$ cat src/rtl/ifu_pkg.sv
// Shared types and constants for the instruction fetch unit.
package ifu_pkg;

  typedef enum logic [2:0] {
    REQ,
    WAIT_LO,
    WAIT_HI,
    HOLD,
    DRAIN
  } ifu_state_t;

  localparam int INSTR_BYTES = 4;

  // Byte index 0 is the most significant byte of the instruction word.
  localparam int LANE_MSB [INSTR_BYTES] = '{31, 23, 15, 7};
  localparam int LANE_LSB [INSTR_BYTES] = '{24, 16, 8, 0};

endpackage

$ cat src/rtl/instr_byte_assembler.sv
// Packs four code-memory bytes (MSB first) into one 32-bit instruction word.
module instr_byte_assembler
  import ifu_pkg::*;
(
  input  logic        clk,
  input  logic        rst,
  input  logic        clear,
  input  logic        capture,
  input  logic [7:0]  data,
  output logic [1:0]  byte_idx,
  output logic        last,
  output logic [31:0] word_full
);

  logic [31:0] word_q;

  assign last = (byte_idx == 2'(INSTR_BYTES - 1));

  // word_full already contains the byte being captured this cycle.
  for (genvar g = 0; g < INSTR_BYTES; g++) begin : g_lane
    assign word_full[LANE_MSB[g]:LANE_LSB[g]] =
      (byte_idx == 2'(g)) ? data : word_q[LANE_MSB[g]:LANE_LSB[g]];
  end

  always_ff @(posedge clk) begin
    if (rst || clear) begin
      byte_idx <= '0;
      word_q   <= '0;
    end else if (capture) begin
      byte_idx <= byte_idx + 2'd1;
      word_q   <= word_full;
    end
  end

endmodule

$ cat src/rtl/instr_fetch_unit.sv
// Byte-wide instruction fetch with valid/ready hand-off to decode.
// Optional IFU_STALL_CNT_EN adds a saturating stall_cnt output.
//
//   state   | meaning
//   --------+-----------------------------------------------------
//   REQ     | issue one byte read at fetch_pc + byte_idx
//   WAIT_LO | wait for codemem to go busy
//   WAIT_HI | wait for codemem ready, capture the byte
//   HOLD    | full word presented, wait for decode to accept
//   DRAIN   | finish a read abandoned by a redirect, discard data
module instr_fetch_unit
  import ifu_pkg::*;
#(
  parameter int                ADDR_W   = 8,
  parameter logic [ADDR_W-1:0] RESET_PC = '0
) (
  input  logic              clk,
  input  logic              rst,
  output logic              cs_code_mem,
  output logic [ADDR_W-1:0] pc,
  input  logic              rdy_code_mem,
  input  logic [7:0]        pc_data,
  input  logic              redirect_valid,
  input  logic [ADDR_W-1:0] redirect_pc,
  output logic [31:0]       instr,
  output logic [ADDR_W-1:0] instr_pc,
  output logic              instr_valid,
  input  logic              instr_ready,
`ifdef IFU_STALL_CNT_EN
  output logic [15:0]       stall_cnt,
`endif
  output logic              fetch_busy
);

  ifu_state_t        state, next_state;
  logic [ADDR_W-1:0] fetch_pc;
  logic              drain_seen;
  logic [1:0]        byte_idx;
  logic              last;
  logic [31:0]       word_full;
  logic              capture;
  logic              unused_redirect_lsb;

  logic              cs_d, instr_valid_d, fetch_busy_d;
  logic [ADDR_W-1:0] pc_d, instr_pc_d;
  logic [31:0]       instr_d;

  assign unused_redirect_lsb = ^redirect_pc[1:0];
  assign capture = (state == WAIT_HI) && rdy_code_mem && !redirect_valid;

  instr_byte_assembler u_asm (
    .clk      (clk),
    .rst      (rst),
    .clear    (redirect_valid),
    .capture  (capture),
    .data     (pc_data),
    .byte_idx (byte_idx),
    .last     (last),
    .word_full(word_full)
  );

  always_ff @(posedge clk) begin
    if (rst) state <= REQ;
    else     state <= next_state;
  end

  always_comb begin
    next_state = state;
    case (state)
      REQ:     next_state = redirect_valid ? REQ : WAIT_LO;
      WAIT_LO: if (redirect_valid)    next_state = DRAIN;
               else if (!rdy_code_mem) next_state = WAIT_HI;
      WAIT_HI: if (redirect_valid)    next_state = DRAIN;
               else if (rdy_code_mem)  next_state = last ? HOLD : REQ;
      HOLD:    if (redirect_valid || instr_ready) next_state = REQ;
      DRAIN:   if (drain_seen && rdy_code_mem)    next_state = REQ;
      default: next_state = REQ;
    endcase
  end

  always_comb begin
    cs_d          = (state == REQ) && !redirect_valid;
    pc_d          = cs_d ? fetch_pc + ADDR_W'(byte_idx) : pc;
    instr_d       = (capture && last) ? word_full : instr;
    instr_pc_d    = (capture && last) ? fetch_pc  : instr_pc;
    instr_valid_d = (next_state == HOLD);
    fetch_busy_d  = (next_state != HOLD);
  end

  always_ff @(posedge clk) begin
    if (rst) begin
      cs_code_mem <= 1'b0;
      pc          <= '0;
      instr       <= '0;
      instr_pc    <= '0;
      instr_valid <= 1'b0;
      fetch_busy  <= 1'b1;
    end else begin
      cs_code_mem <= cs_d;
      pc          <= pc_d;
      instr       <= instr_d;
      instr_pc    <= instr_pc_d;
      instr_valid <= instr_valid_d;
      fetch_busy  <= fetch_busy_d;
    end
  end

  always_ff @(posedge clk) begin
    if (rst)
      fetch_pc <= RESET_PC;
    else if (redirect_valid)
      fetch_pc <= {redirect_pc[ADDR_W-1:2], 2'b00};
    else if (state == HOLD && instr_ready)
      fetch_pc <= fetch_pc + ADDR_W'(INSTR_BYTES);
  end

  // Remembers whether the abandoned read has already gone busy before DRAIN.
  always_ff @(posedge clk) begin
    if (rst)
      drain_seen <= 1'b0;
    else if (state != DRAIN)
      drain_seen <= (state == WAIT_HI) || (state == WAIT_LO && !rdy_code_mem);
    else if (!rdy_code_mem)
      drain_seen <= 1'b1;
  end

`ifdef IFU_STALL_CNT_EN
  always_ff @(posedge clk) begin
    if (rst)
      stall_cnt <= '0;
    else if (((state == HOLD && !instr_ready) || state == WAIT_LO || state == WAIT_HI)
             && stall_cnt != 16'hFFFF)
      stall_cnt <= stall_cnt + 16'd1;
  end
`endif

endmodule

$ cat config.mk
export PLATFORM = ihp-sg13g2
export DESIGN_NAME = instr_fetch_unit
export DESIGN_NICKNAME = d
export VERILOG_FILES = /design/src/rtl/ifu_pkg.sv /design/src/rtl/instr_byte_assembler.sv /design/src/rtl/instr_fetch_unit.sv
export SDC_FILE = /design/constraint.sdc
export NUM_CORES = 1
export LEC_CHECK = 0
export BUFFER_PORTS_ARGS = -buffer_cell sg13g2_buf_2
export CORE_MARGIN = 20
export CORE_UTILIZATION = 35
export DETAILED_ROUTE_END_ITERATION = 16
export PLACE_DENSITY = 0.64
export RECOVER_POWER = 50
export SLEW_MARGIN = 40
export SYNTH_ARGS = -nofsm -noshare
export SYNTH_HDL_FRONTEND = slang
export SYNTH_SLANG_ARGS = --single-unit
$ cat constraint.sdc
create_clock -name clk -period 1.44 [get_ports clk]
set_clock_uncertainty 0.2 [all_clocks]
set_input_delay 0.288 -clock clk [delete_from_list [all_inputs] [get_ports clk]]
set_output_delay 0.288 -clock clk [all_outputs]
set_load 0.05 [all_outputs]
# Word level (Yosys, flattened, before mapping)
# Cells that the tools add are included.
# Widths: inputs -> output; s select.
[word_totals]
regBits = 97
input_bits = 21
output_inout_bits = 51
elab_cells = 59
[classes]
add_sub_neg = 3
n_eq_ne = 11
mux = 17
reduce_logical = 16
[ops]
columns = ["cell", "count"]
rows = [
  ["$mux 8", 6],
  ["$mux 3", 6],
  ["$pmux 3 s5", 1],
  ["$eq 3x2->1 const B", 3],
  ["$add 8x2->8", 1],
  ["$add 8x3->8 const B", 1],
  ["$logic_and 1x1->1", 7],
  ["$eq 2x2->1 const B", 2],
  ["$eq 3x1->1 const B", 1],
  ["$eq 3x3->1 const B", 1],
  ["$logic_not 3->1", 1],
  ["$logic_or 1x1->1", 3],
  ["$mux 1", 3],
  ["$ne 3x2->1 const B", 1],
  ["$ne 3x3->1 const B", 1],
  ["$add 2x1->2 const B", 1],
  ["$eq 2x1->1 const B", 1],
  ["$logic_not 1->1", 2],
  ["$logic_not 2->1", 1],
  ["$mux 2", 1],
  ["$ne 2x1->1 const B", 1],
  ["$reduce_bool 2->1", 1],
  ["$reduce_or 2->1", 1],
]

# Depth between registers and ports, before layout
# Gate-level depths: netlist of the first run.
[depth]
ltp_word = 6
depth_mapped = 7
depth_no_buf = 4

# Hierarchy
# Synthesis of the first run repeated with hierarchy kept, for this count alone.
[hier_totals]
cells_unflattened = 471
area_unflattened_um2 = 8342.6
[by_module_without_submodules]
columns = ["module", "n_inst", "cells_per_inst", "area_each_um2", "seq_area_each_um2"]
rows = [
  ["instr_fetch_unit", 1, 290, 4935.1, 2890.3],
  ["instr_byte_assembler", 1, 181, 3407.4, 1665.6],
]

# Worst setup path before layout of the first run
# No wires, ideal clock.
[synth_path]
path_type = "input to register"
startpoint = "input port rdy_code_mem"
endpoint = "register u_asm.word_q[10]"
setup_ns = 0.122
arrival_ns = 1.086
t_required_ns = 1.118
path_slack_ns = 0.031
cell_stages = 5
n_path_buf = 1
cell_sequence = "buf_4 > nand3b_1 > nor4_2 > mux2_1 > nor2b_1"
[synth_via]
elab_chain_cells = 2
[synth_lines]
columns = ["element", "line_no", "rtl"]
rows = [
  ["from (decl)", "instr_fetch_unit.sv:21", "input logic rdy_code_mem,"],
  ["$logic_and 1x1->1 (2 in series)", "instr_fetch_unit.sv:49", "assign capture = (state == WAIT_HI) && rdy_code_mem && !redirect_valid;"],
  ["to (signal assigned)", "instr_byte_assembler.sv:31", "word_q <= word_full;"],
  ["to (decl)", "instr_byte_assembler.sv:15", "logic [31:0] word_q;"],
]
# No other way between the ends.
# A chain may end at the register's enable or synchronous reset.

# Worst setup path after layout of the first run
[layout_path]
startpoint = "register state[2]"
endpoint = "register instr[2]"
[layout_via]
elab_chain_cells = 4
[layout_lines]
columns = ["element", "line_no", "rtl"]
rows = [
  ["from (decl)", "instr_fetch_unit.sv:35", "ifu_state_t state, next_state;"],
  ["from (signal assigned)", "instr_fetch_unit.sv:64", "else state <= next_state;"],
  ["$eq 3x2->1", "instr_fetch_unit.sv:49", ""],
  ["$logic_and 1x1->1 (2 in series)", "instr_fetch_unit.sv:49", ""],
  ["$logic_and 1x1->1", "instr_fetch_unit.sv:84", "instr_d = (capture && last) ? word_full : instr;"],
  ["to (signal assigned)", "instr_fetch_unit.sv:101", "instr <= instr_d;"],
  ["to (decl)", "instr_fetch_unit.sv:25", "output logic [31:0] instr,"],
]
# No other way between the ends.

==> results of run 1 <==
[power by group through the flow]
stage | registers (mW) | clock network, mW | logic (mW)
floorplan | 3.28 | 0 | 0.0972
global placement | 3.27 | 0 | 0.174
detailed placement | 3.27 | 0 | 0.177
CTS | 3.24 | 2.51 | 0.187
global route | 3.24 | 2.60 | 0.215
finish | 3.24 | 2.46 | 0.194
[worst paths after layout]
check | to | depth (start not counted) | slack [ns]
setup / recovery | instr[2] | 7 | 0.07
hold / removal | u_asm.word_q[20] | 3 | 0.02
setup reg to reg | instr[2] | 7 | 0.07
hold reg to reg | pc[3] | 2 | 0.09
[flip-flops by register name, summed over array words and instances (netlist names)]
name / cells
drain_seen: 1
instr_valid: 1
fetch_busy: 1
instr_pc: 6
state: 3
fetch_pc: 6
instr: 32
cs_code_mem: 1
u_asm.word_q: 24
u_asm.byte_idx: 2
pc: 8
[worst max-delay path: stages, from the launching register on]
cell,delay [ns]
dfrbpq_1,0.24
nor2b_1,0.16
nand4_1,0.14
buf_2,0.12
buf_4,0.10
buf_4,0.09
o21ai_1,0.11
a21oi_1,0.08
[repair_timing]
item / 4_1_cts / 5_1_grt
endpoints found under the hold margin: 5 / 4
endpoints found under the setup margin: 0 / 22
hold buffers: 5 / 4
setup buffers: 0 / 1
resized for setup: 0 / 1
[per-stage QoR]
step | util | setup slack (ns) | hold WS [ns] | setup TNS [ns]
floorplan | - | 0.0314 | 0.0781 | 0
global placement | 0.441 | 0.00665 | 0.0832 | 0
detailed placement | 0.441 | -0.0280 | 0.0868 | -0.147
CTS | 0.485 | 0.0213 | 0.000236 | 0
global route | 0.484 | -0.0201 | 0.000605 | -0.0432
finish | 0.484 | 0.0715 | 0.0158 | 0
[logic make-up after synthesis]
family / Yosys count / share of synthesized area
xor gates and xnor gates: 9 / 0.0182
other: 2 / 0.00203
AOI/OAI and AO/OA: 128 / 0.162
and+or+nand+nor: 134 / 0.170
DFF: 85 / 0.581
buffers and inverters: 44 / 0.0459
muxes: 8 / 0.0203
[layer usage]
layer	GRT usage	vias up	wire length, µm
Metal4	0	0	153
Metal1	-	1858	-
Metal3	0.0966	29	6390
Metal5	0	-	0
Metal2	0.157	1427	8390
[layout make-up]
class | instances | area (µm²) | area share
Inverter | 7 | 39.9 | 0.00413
Clock inverter | 11 | 59.9 | 0.00620
Clock buffer | 17 | 749 | 0.0776
Timing Repair Buffer | 147 | 1360 | 0.141
Tie cell | 87 | 631 | 0.0654
Multi-Input combinational cell | 279 | 2650 | 0.275
Sequential cell | 85 | 4160 | 0.431
[cell usage in the layout (no fill, tap or decap), types with 10 or more instances in the layout]
master,instances
buf_4,12
buf_1,98
nand2_1,33
tiehi,85
dfrbpq_1,85
buf_16,16
o21ai_1,55
inv_1,17
nor2b_1,10
buf_2,23
nand3_1,53
a21oi_1,72
nand2b_1,12
==> metrics.txt, run 1 <==
CTS tree=built; Die Wd=183 µm; static leakage=686 nW; Post-DRT Antenna Nets=0; Int Pwr=4.97 mW; TAP cells=0; post-detail-place hpwl=11500 µm; post-synth top area share=0.581; cell with the most instances after synthesis=dfrbpq_1; Data arrival, critical path=1.34 ns; Total GRT Usage=0.0616; Comb pwr share=0.033; Post-route DRC=0; Pins Over Slew Limit=0; period utilization=0.950; leading cell types by count after synthesis=85 x dfrbpq_1, 72 x a21oi_1, 55 x o21ai_1, 53 x nand3_1, 33 x nand2_1; post-synthesis sequential area ratio=0.581; synthesized area=7160 µm²; first-pass GRT wire length=23300 µm; Sequential Power Share=0.549; Final Power=5.90 mW; status=finished, violations left; max-fanout violation count=1; Synth Instances=410; CTS max path bufs=2; share of post-route cells with drive strength above 1=0.0979; vias in the first global route=3502; failing checks=fanout limit; top area cells in the synthesized netlist=dfrbpq_1 58%, a21oi_1 9.1%, o21ai_1 7.0%; crit path kind=reg -> reg; Worst Hold Launch=pc_data[4]; WL/cell=23.6 µm; Detailed Routing Iterations Pass 1=4; Final Hold Vio Count=0; DR vias=3314; die height=183 µm; max-cap violations=0; die footprint=33500 µm²; PD cells=610 nW/µm²; Worst-path clk slew=0.03 ns; Peak VDD IR=6000 µV; worst-skew pair later-pin latency=0.29 ns; count of different cell masters after synthesis=25; Synth area leader=dfrbpq_1; crit start category=flop; n_diodes=0; Routed WL=14900 µm; gpl congestion=0.520; clock share of power=0.418; Worst Hold Class=in -> reg; vias per inst=5.24; Tightest Pin Transition=0.235 ns; largest net degree at the start of global routing=17; placed inst area=8780 µm²; final setup fails=0; CP required=1.41 ns; P&R area growth vs syn=34.9%; final cell count without fillers=633; Net Sw Frac=0.157; Seq cells post-synth=85; CORE AREA=19900 µm²; cell count after placement=595; drt initial violations=123; Fmax=0.731 GHz; Num CTS Buffers=17; Root Buffer=buf_8; Yosys warning total=1; Critical Path End Type=flop; IO Count=72; I/O Buffers=67; Non-Filler Cell Area, Final=9660 µm²; Rel. slew slack=0.906; CTS sink count=85; Starting Density=0.359; NumNets Final=645; fill cell count=1211; CP Max Fanout=8; Most used DFF post-synth=dfrbpq_1; H-tree levels=4; number of antenna violations at the first check in global routing=0; FF-to-FF Start=state[2]; Switch Pwr=0.925 mW; Cell Rows=37; Period minus WS final=1.37 ns; GRT overflow=0; origin of the worst setup path=state[2]; Post-Syn Area per Cell=17.5 µm²
Note: power is estimated with default switching activity, not from simulation.
==> run 2, diff against run 1 <==
PLACE_DENSITY = 0.62   (was 0.64)
SLEW_MARGIN = 5   (was 40)
clock period = 1.8 ns   (was 1.44 ns; I/O delays follow)
==> run 2 against run 1 <==
The run still ends with fanout limit unresolved; via count fell by 2.7%; sequential power fell by 20%; setup slack improved by 0.12 ns; final area fell by 4.7%; clock-buffer cell count did not move; fmax fell by 15%; cell count fell by 4.4%.
==> metrics.txt, run 2 (same netlist as run 1, synthesis figures left out) <==
critical-path cell list=nor2b_1 > nand4_1 > buf_1 > buf_1 > o21ai_1 > a21oi_1; Hold Path Sink=fetch_pc[7]; Cell Rows=37 (unchanged); Critical Path End Type=flop; FF-to-FF Start=state[1]; Starting Density=0.359 (unchanged); share of post-route cells with drive strength above 1=0.0678 (-0.0302); Setup TNS=0 ns (unchanged); drt initial violations=123 (unchanged); clock share of power=0.418 (about the same); CP Max Fanout=8 (unchanged); H-tree levels=4 (unchanged); Biggest register=instr; Switch Pwr=0.721 mW (-22%); Final Hold Vio Count=0 (unchanged); Crit path top cell by count=buf_1; Data arrival, critical path=1.58 ns (+0.24 ns); Setup WS pre-CTS=0.100 ns (+0.128 ns); max-fanout violation count=1 (unchanged); static leakage=707 nW (+3.1%); top flop regs=instr (32), u_asm.word_q (24), pc (8); vias in the first global route=3473 (-0.83%); CTS sink count=85 (unchanged); depth of the worst hold-timing path=3 (unchanged); CP required=1.77 ns (+0.36 ns); CTS tree=built; Fmax=0.622 GHz (-15%); Post-DRT Antenna Nets=0 (unchanged); P&R area growth vs syn=28.5%; NumNets Final=617 (-4.3%); final setup fails=0 (unchanged); setup slack after layout=0.192 ns (+0.120 ns); Sequential Power Share=0.553 (+0.004); GRT overflow=0 (unchanged); Worst-path clk slew=0.03 ns (about the same); Post-route DRC=0 (unchanged); crit path kind=reg -> reg; Pins Over Slew Limit=0 (unchanged); origin of the worst setup path=state[1]; DR vias=3224 (-2.7%); post-detail-place hpwl=11400 µm (-0.61%); Worst Hold Class=in -> reg; worst reg-to-reg setup slack=0.19 ns (+0.12 ns); Reg-to-Reg End=instr[15]; largest net degree at the start of global routing=17 (unchanged); PD cells=509 nW/µm² (-17%); Peak VDD IR=5690 µV (-5.2%); max-cap violations=0 (unchanged); TAP cells=0 (unchanged); failing checks=fanout limit; n_diodes=0 (unchanged); number of antenna violations at the first check in global routing=0 (unchanged); Worst path slowest cell=nor2b_1; vias per inst=5.33 (+1.8%); die footprint=33500 µm² (unchanged); Net Sw Frac=0.154 (-0.00295); IO Count=72 (unchanged); max reg flops=32 (unchanged); commonest non-fill, non-tap cells in the layout=98 x buf_1, 85 x dfrbpq_1, 85 x tiehi; CTS-repair resized insts=0 (unchanged); Detailed Routing Iterations Pass 1=4 (unchanged); Tightest Pin Transition=0.360 ns (+0.125 ns); CORE AREA=19900 µm² (unchanged); Routed WL=14300 µm (-4.0%); final design utilization=0.462 (-0.0228); Total GRT Usage=0.0598 (-0.00179); Worst Hold Launch=redirect_pc[7]; postcts setup bufs=0 (unchanged); CP Buf/Inv Count=2 (-1); reg2reg path depth=6 (-1); Comb pwr share=0.029 (-0.004); worst-skew pair later-pin latency=0.29 ns (about the same); highest cell delay on the worst timing path=0.26 ns (+0.02 ns); gpl congestion=0.510 (-1.9%); first-pass GRT wire length=22600 µm (-2.9%); Rel. slew slack=0.856 (-0.0498); Int Pwr=3.96 mW (-20%); WL/cell=23.7 µm (+0.41%); period utilization=0.894 (-0.0568); crit start category=flop; Num CTS Buffers=17 (unchanged); Final Power=4.68 mW (-21%); CP delay by family, top=simple AND/OR/NAND/NOR gates; die height=183 µm (unchanged); RSZ-0062 raised after global routing=false; Root Buffer=buf_8; CTS max path bufs=2 (unchanged); Period minus WS final=1.61 ns (+0.240 ns); status=finished, violations left; I/O Buffers=67 (unchanged); count of hold-fix buffers inserted at cts=0 (-5); leading cell type in the layout, fill and taps excluded=buf_1; Die Wd=183 µm (unchanged)
-- run 2: cell type report --
type                            count  area, µm²
Fill cell                        1219      10700
Sequential cell                    85       4160
Multi-Input combinational cell    279       2640
Timing Repair Buffer              119        916
Clock buffer                       17        749
Tie cell                           87        631
Clock inverter                     11       59.9
Inverter                            7       38.1
-- run 2: worst reg2reg max path: cells and delay by family (launching register included) --
kind / cells / stage delay [ns]
flip-flops: 1 / 0.25
AO/OA/AOI/OAI: 2 / 0.22
buffers and inverters: 2 / 0.31
AND/OR/NAND/NOR: 2 / 0.51
-- run 2: power by group through the flow --
stage	registers [mW]	clock network, mW	logic [mW]
global placement	2.61	0	0.131
global route	2.59	2.07	0.150
finish	2.59	1.96	0.134
CTS	2.59	1.99	0.134
detailed placement	2.61	0	0.133
floorplan	2.62	0	0.0778
-- run 2: layer usage --
metal   routed length (µm)  vias up  part of all wire  track usage
Metal4                  56        0            0.0039            0
Metal3                6070       14              0.42       0.0930
Metal5                   0        -                 0            0
Metal2                8210     1417              0.57        0.153
Metal1                   -     1793                 -            -
-- run 2: how the worst max path moves through the flow --
stage / endpoint / slack (ns) / depth (start not counted)
after global placement: instr[14] / 0.16 / 7
after floorplan: u_asm.word_q[10] / 0.32 / 5
after global routing: instr[15] / 0.04 / 6
final: instr[15] / 0.19 / 6
after CTS: instr[12] / 0.16 / 6
after detailed placement: instr[15] / 0.10 / 7
-- run 2: metrics by stage --
stage          instances  area (µm²)  hold slack, ns
3_5_place_dp         577        8500          0.0897
3_3_place_gp         576        8490          0.0842
5_1_grt              605        9200          0.0424
4_1_cts              605        9310          0.0338
2_1_floorplan        495        7780          0.0781
6_report             605        9200          0.0511
==> run 3, diff against run 2 <==
GPL_TIMING_DRIVEN = 0   (was unset)
REMOVE_ABC_BUFFERS = 1   (was unset)
==> run 3 against run 2 <==
The flow still finishes with violations (fanout limit); first-iteration DRC count is 13% higher; largest cell class unchanged; final area increased by 0.53%; highest routed layer is now Metal5; clock power barely moved; critical endpoint is now instr[2]; routed wire length up 10%; via count rose by 4.3%.
==> metrics.txt, run 3 (same netlist as run 1, synthesis figures left out) <==
status=finished, violations left; PD cells=507 nW/µm² (-0.30%); Root Buffer=buf_8; highest cell delay on the worst timing path=0.21 ns (-0.05 ns); n_diodes=0 (unchanged); WL/cell=26.0 µm (+9.9%); die footprint=33500 µm² (unchanged); vias in the first global route=3603 (+3.7%); Crit path top cell by count=buf_1; Int Pwr=3.96 mW (about the same); IO Count=72 (unchanged); Period minus WS final=1.69 ns (+0.0828 ns); crit path kind=in -> reg; final setup fails=0 (unchanged); Net Sw Frac=0.155 (+0.00149); Biggest register=instr; CP required=1.77 ns (about the same); worst-skew pair later-pin latency=0.29 ns (about the same); cell count after placement=576 (-0.17%); Starting Density=0.359 (unchanged); first-pass GRT wire length=24500 µm (+8.5%); top flop regs=instr (32), u_asm.word_q (24), pc (8); share of post-route cells with drive strength above 1=0.0789 (+0.0112); leading cell type in the layout, fill and taps excluded=buf_1; Sequential Power Share=0.552 (about the same); gpl congestion=0.487 (-4.5%); Non-Filler Cell Area, Final=9250 µm² (+0.53%); commonest non-fill, non-tap cells in the layout=97 x buf_1, 85 x dfrbpq_1, 85 x tiehi; Setup TNS=0 ns (unchanged); static leakage=702 nW (-0.71%); Post-DRT Antenna Nets=0 (unchanged); Post-route DRC=0 (unchanged); CTS max path bufs=2 (unchanged); CTS tree=built; max-cap violations=0 (unchanged); Routed WL=15800 µm (+10%); TAP cells=0 (unchanged); number of antenna violations at the first check in global routing=0 (unchanged); H-tree levels=4 (unchanged); post-detail-place hpwl=12100 µm (+6.0%); Final Hold Vio Count=0 (unchanged); Worst-path clk slew=0.03 ns (about the same); clock share of power=0.419 (about the same); fill cell count=1220 (+0.082%); P&R area growth vs syn=29.2%; Die Wd=183 µm (unchanged); CTS sink count=85 (unchanged); critical-path cell list=buf_2 > buf_1 > nor2b_1 > nand4_1 > buf_2 > buf_1 > buf_1 > o21ai_1 > a21oi_1; Cell Rows=37 (unchanged); NumNets Final=620 (+0.49%); Fmax=0.591 GHz (-4.9%); reg2reg path depth=7 (+1); count of hold-fix buffers inserted at cts=0 (unchanged); worst reg-to-reg setup slack=0.12 ns (-0.07 ns); CP Max Fanout=8 (unchanged); smallest hold slack=0.0522 ns (+0.00107 ns); Total GRT Usage=0.0658 (+0.00607); Detailed Routing Iterations Pass 1=4 (unchanged); Num CTS Buffers=17 (unchanged); final cell count without fillers=608 (+0.50%); drt initial violations=139 (+13%); GRT overflow=0 (unchanged); Critical Path End Type=flop; failing checks=fanout limit; Peak VDD IR=4500 µV (-21%); Worst path slowest cell=buf_1; Setup WS pre-CTS=-0.317 ns (-0.417 ns); vias per inst=5.53 (+3.8%); Data arrival, critical path=1.66 ns (+0.08 ns); depth of the worst hold-timing path=3 (unchanged); Tightest Pin Transition=0.517 ns (+0.157 ns); setup slack after layout=0.109 ns (-0.0828 ns); I/O Buffers=67 (unchanged); final design utilization=0.464 (+0.00246); Final Power=4.69 mW (+0.23%); largest net degree at the start of global routing=17 (unchanged); max-fanout violation count=1 (unchanged); die height=183 µm (unchanged); CORE AREA=19900 µm² (unchanged); Pins Over Slew Limit=0 (unchanged); placed inst area=8470 µm² (-0.36%); period utilization=0.940 (+0.0460); Worst Hold Class=in -> reg; max reg flops=32 (unchanged); Comb pwr share=0.029 (about the same); DR vias=3362 (+4.3%); crit start category=input pin; Rel. slew slack=0.794 (-0.0625); Switch Pwr=0.729 mW (+1.2%)
## run 3: changes by cell type in the layout (fill, tap and decap cells not counted), sizes merged
cell  previous run  this run
buf            136       139
## run 3: power by group through the flow
stage / Clock (mW) / Sequential (mW) / Combinational (mW)
after global placement: 0 / 2.62 / 0.120
after CTS: 1.99 / 2.59 / 0.138
after floorplan: 0 / 2.62 / 0.0608
final: 1.96 / 2.59 / 0.138
after detailed placement: 0 / 2.61 / 0.137
after global routing: 2.07 / 2.59 / 0.158
## run 3: repair_timing
action                     in CTS  in global routing
pin swaps                       2                  0
setup buffers                   4                  0
setup endpoints to repair      24                 37
cloned                          0                  0
gates resized for setup         0                  6
## run 3: worst paths after layout
check                                   end              from
worst min register to register    instr[26]  u_asm.word_q[26]
worst max register to register     instr[2]          state[1]
worst min-delay path            fetch_pc[7]    redirect_pc[7]
worst max-delay path               instr[2]      rdy_code_mem
## run 3: worst max-delay path, delay by kind of cell
| kind | cells | cell delay (ns) |
|---|---|---|
| buffers and inverters | 5 | 0.71 |
| AND/OR/NAND/NOR | 2 | 0.35 |
| AO/OA/AOI/OAI | 2 | 0.23 |
## run 3: routing by layer
metal   global-route usage  wire [µm]
Metal4                   0        200
Metal3               0.102       6760
Metal5                   0          9
Metal2               0.169       8860
## run 3: final cells by class
class,instances,area [µm²],area share
sequential,85,4160,0.450
multi-input combinational,279,2660,0.288
timing repair buffer,122,945,0.102
clock buffer,17,749,0.0810
tie,87,631,0.0682
clock inverter,11,59.9,0.00647
inverter,7,38.1,0.00412
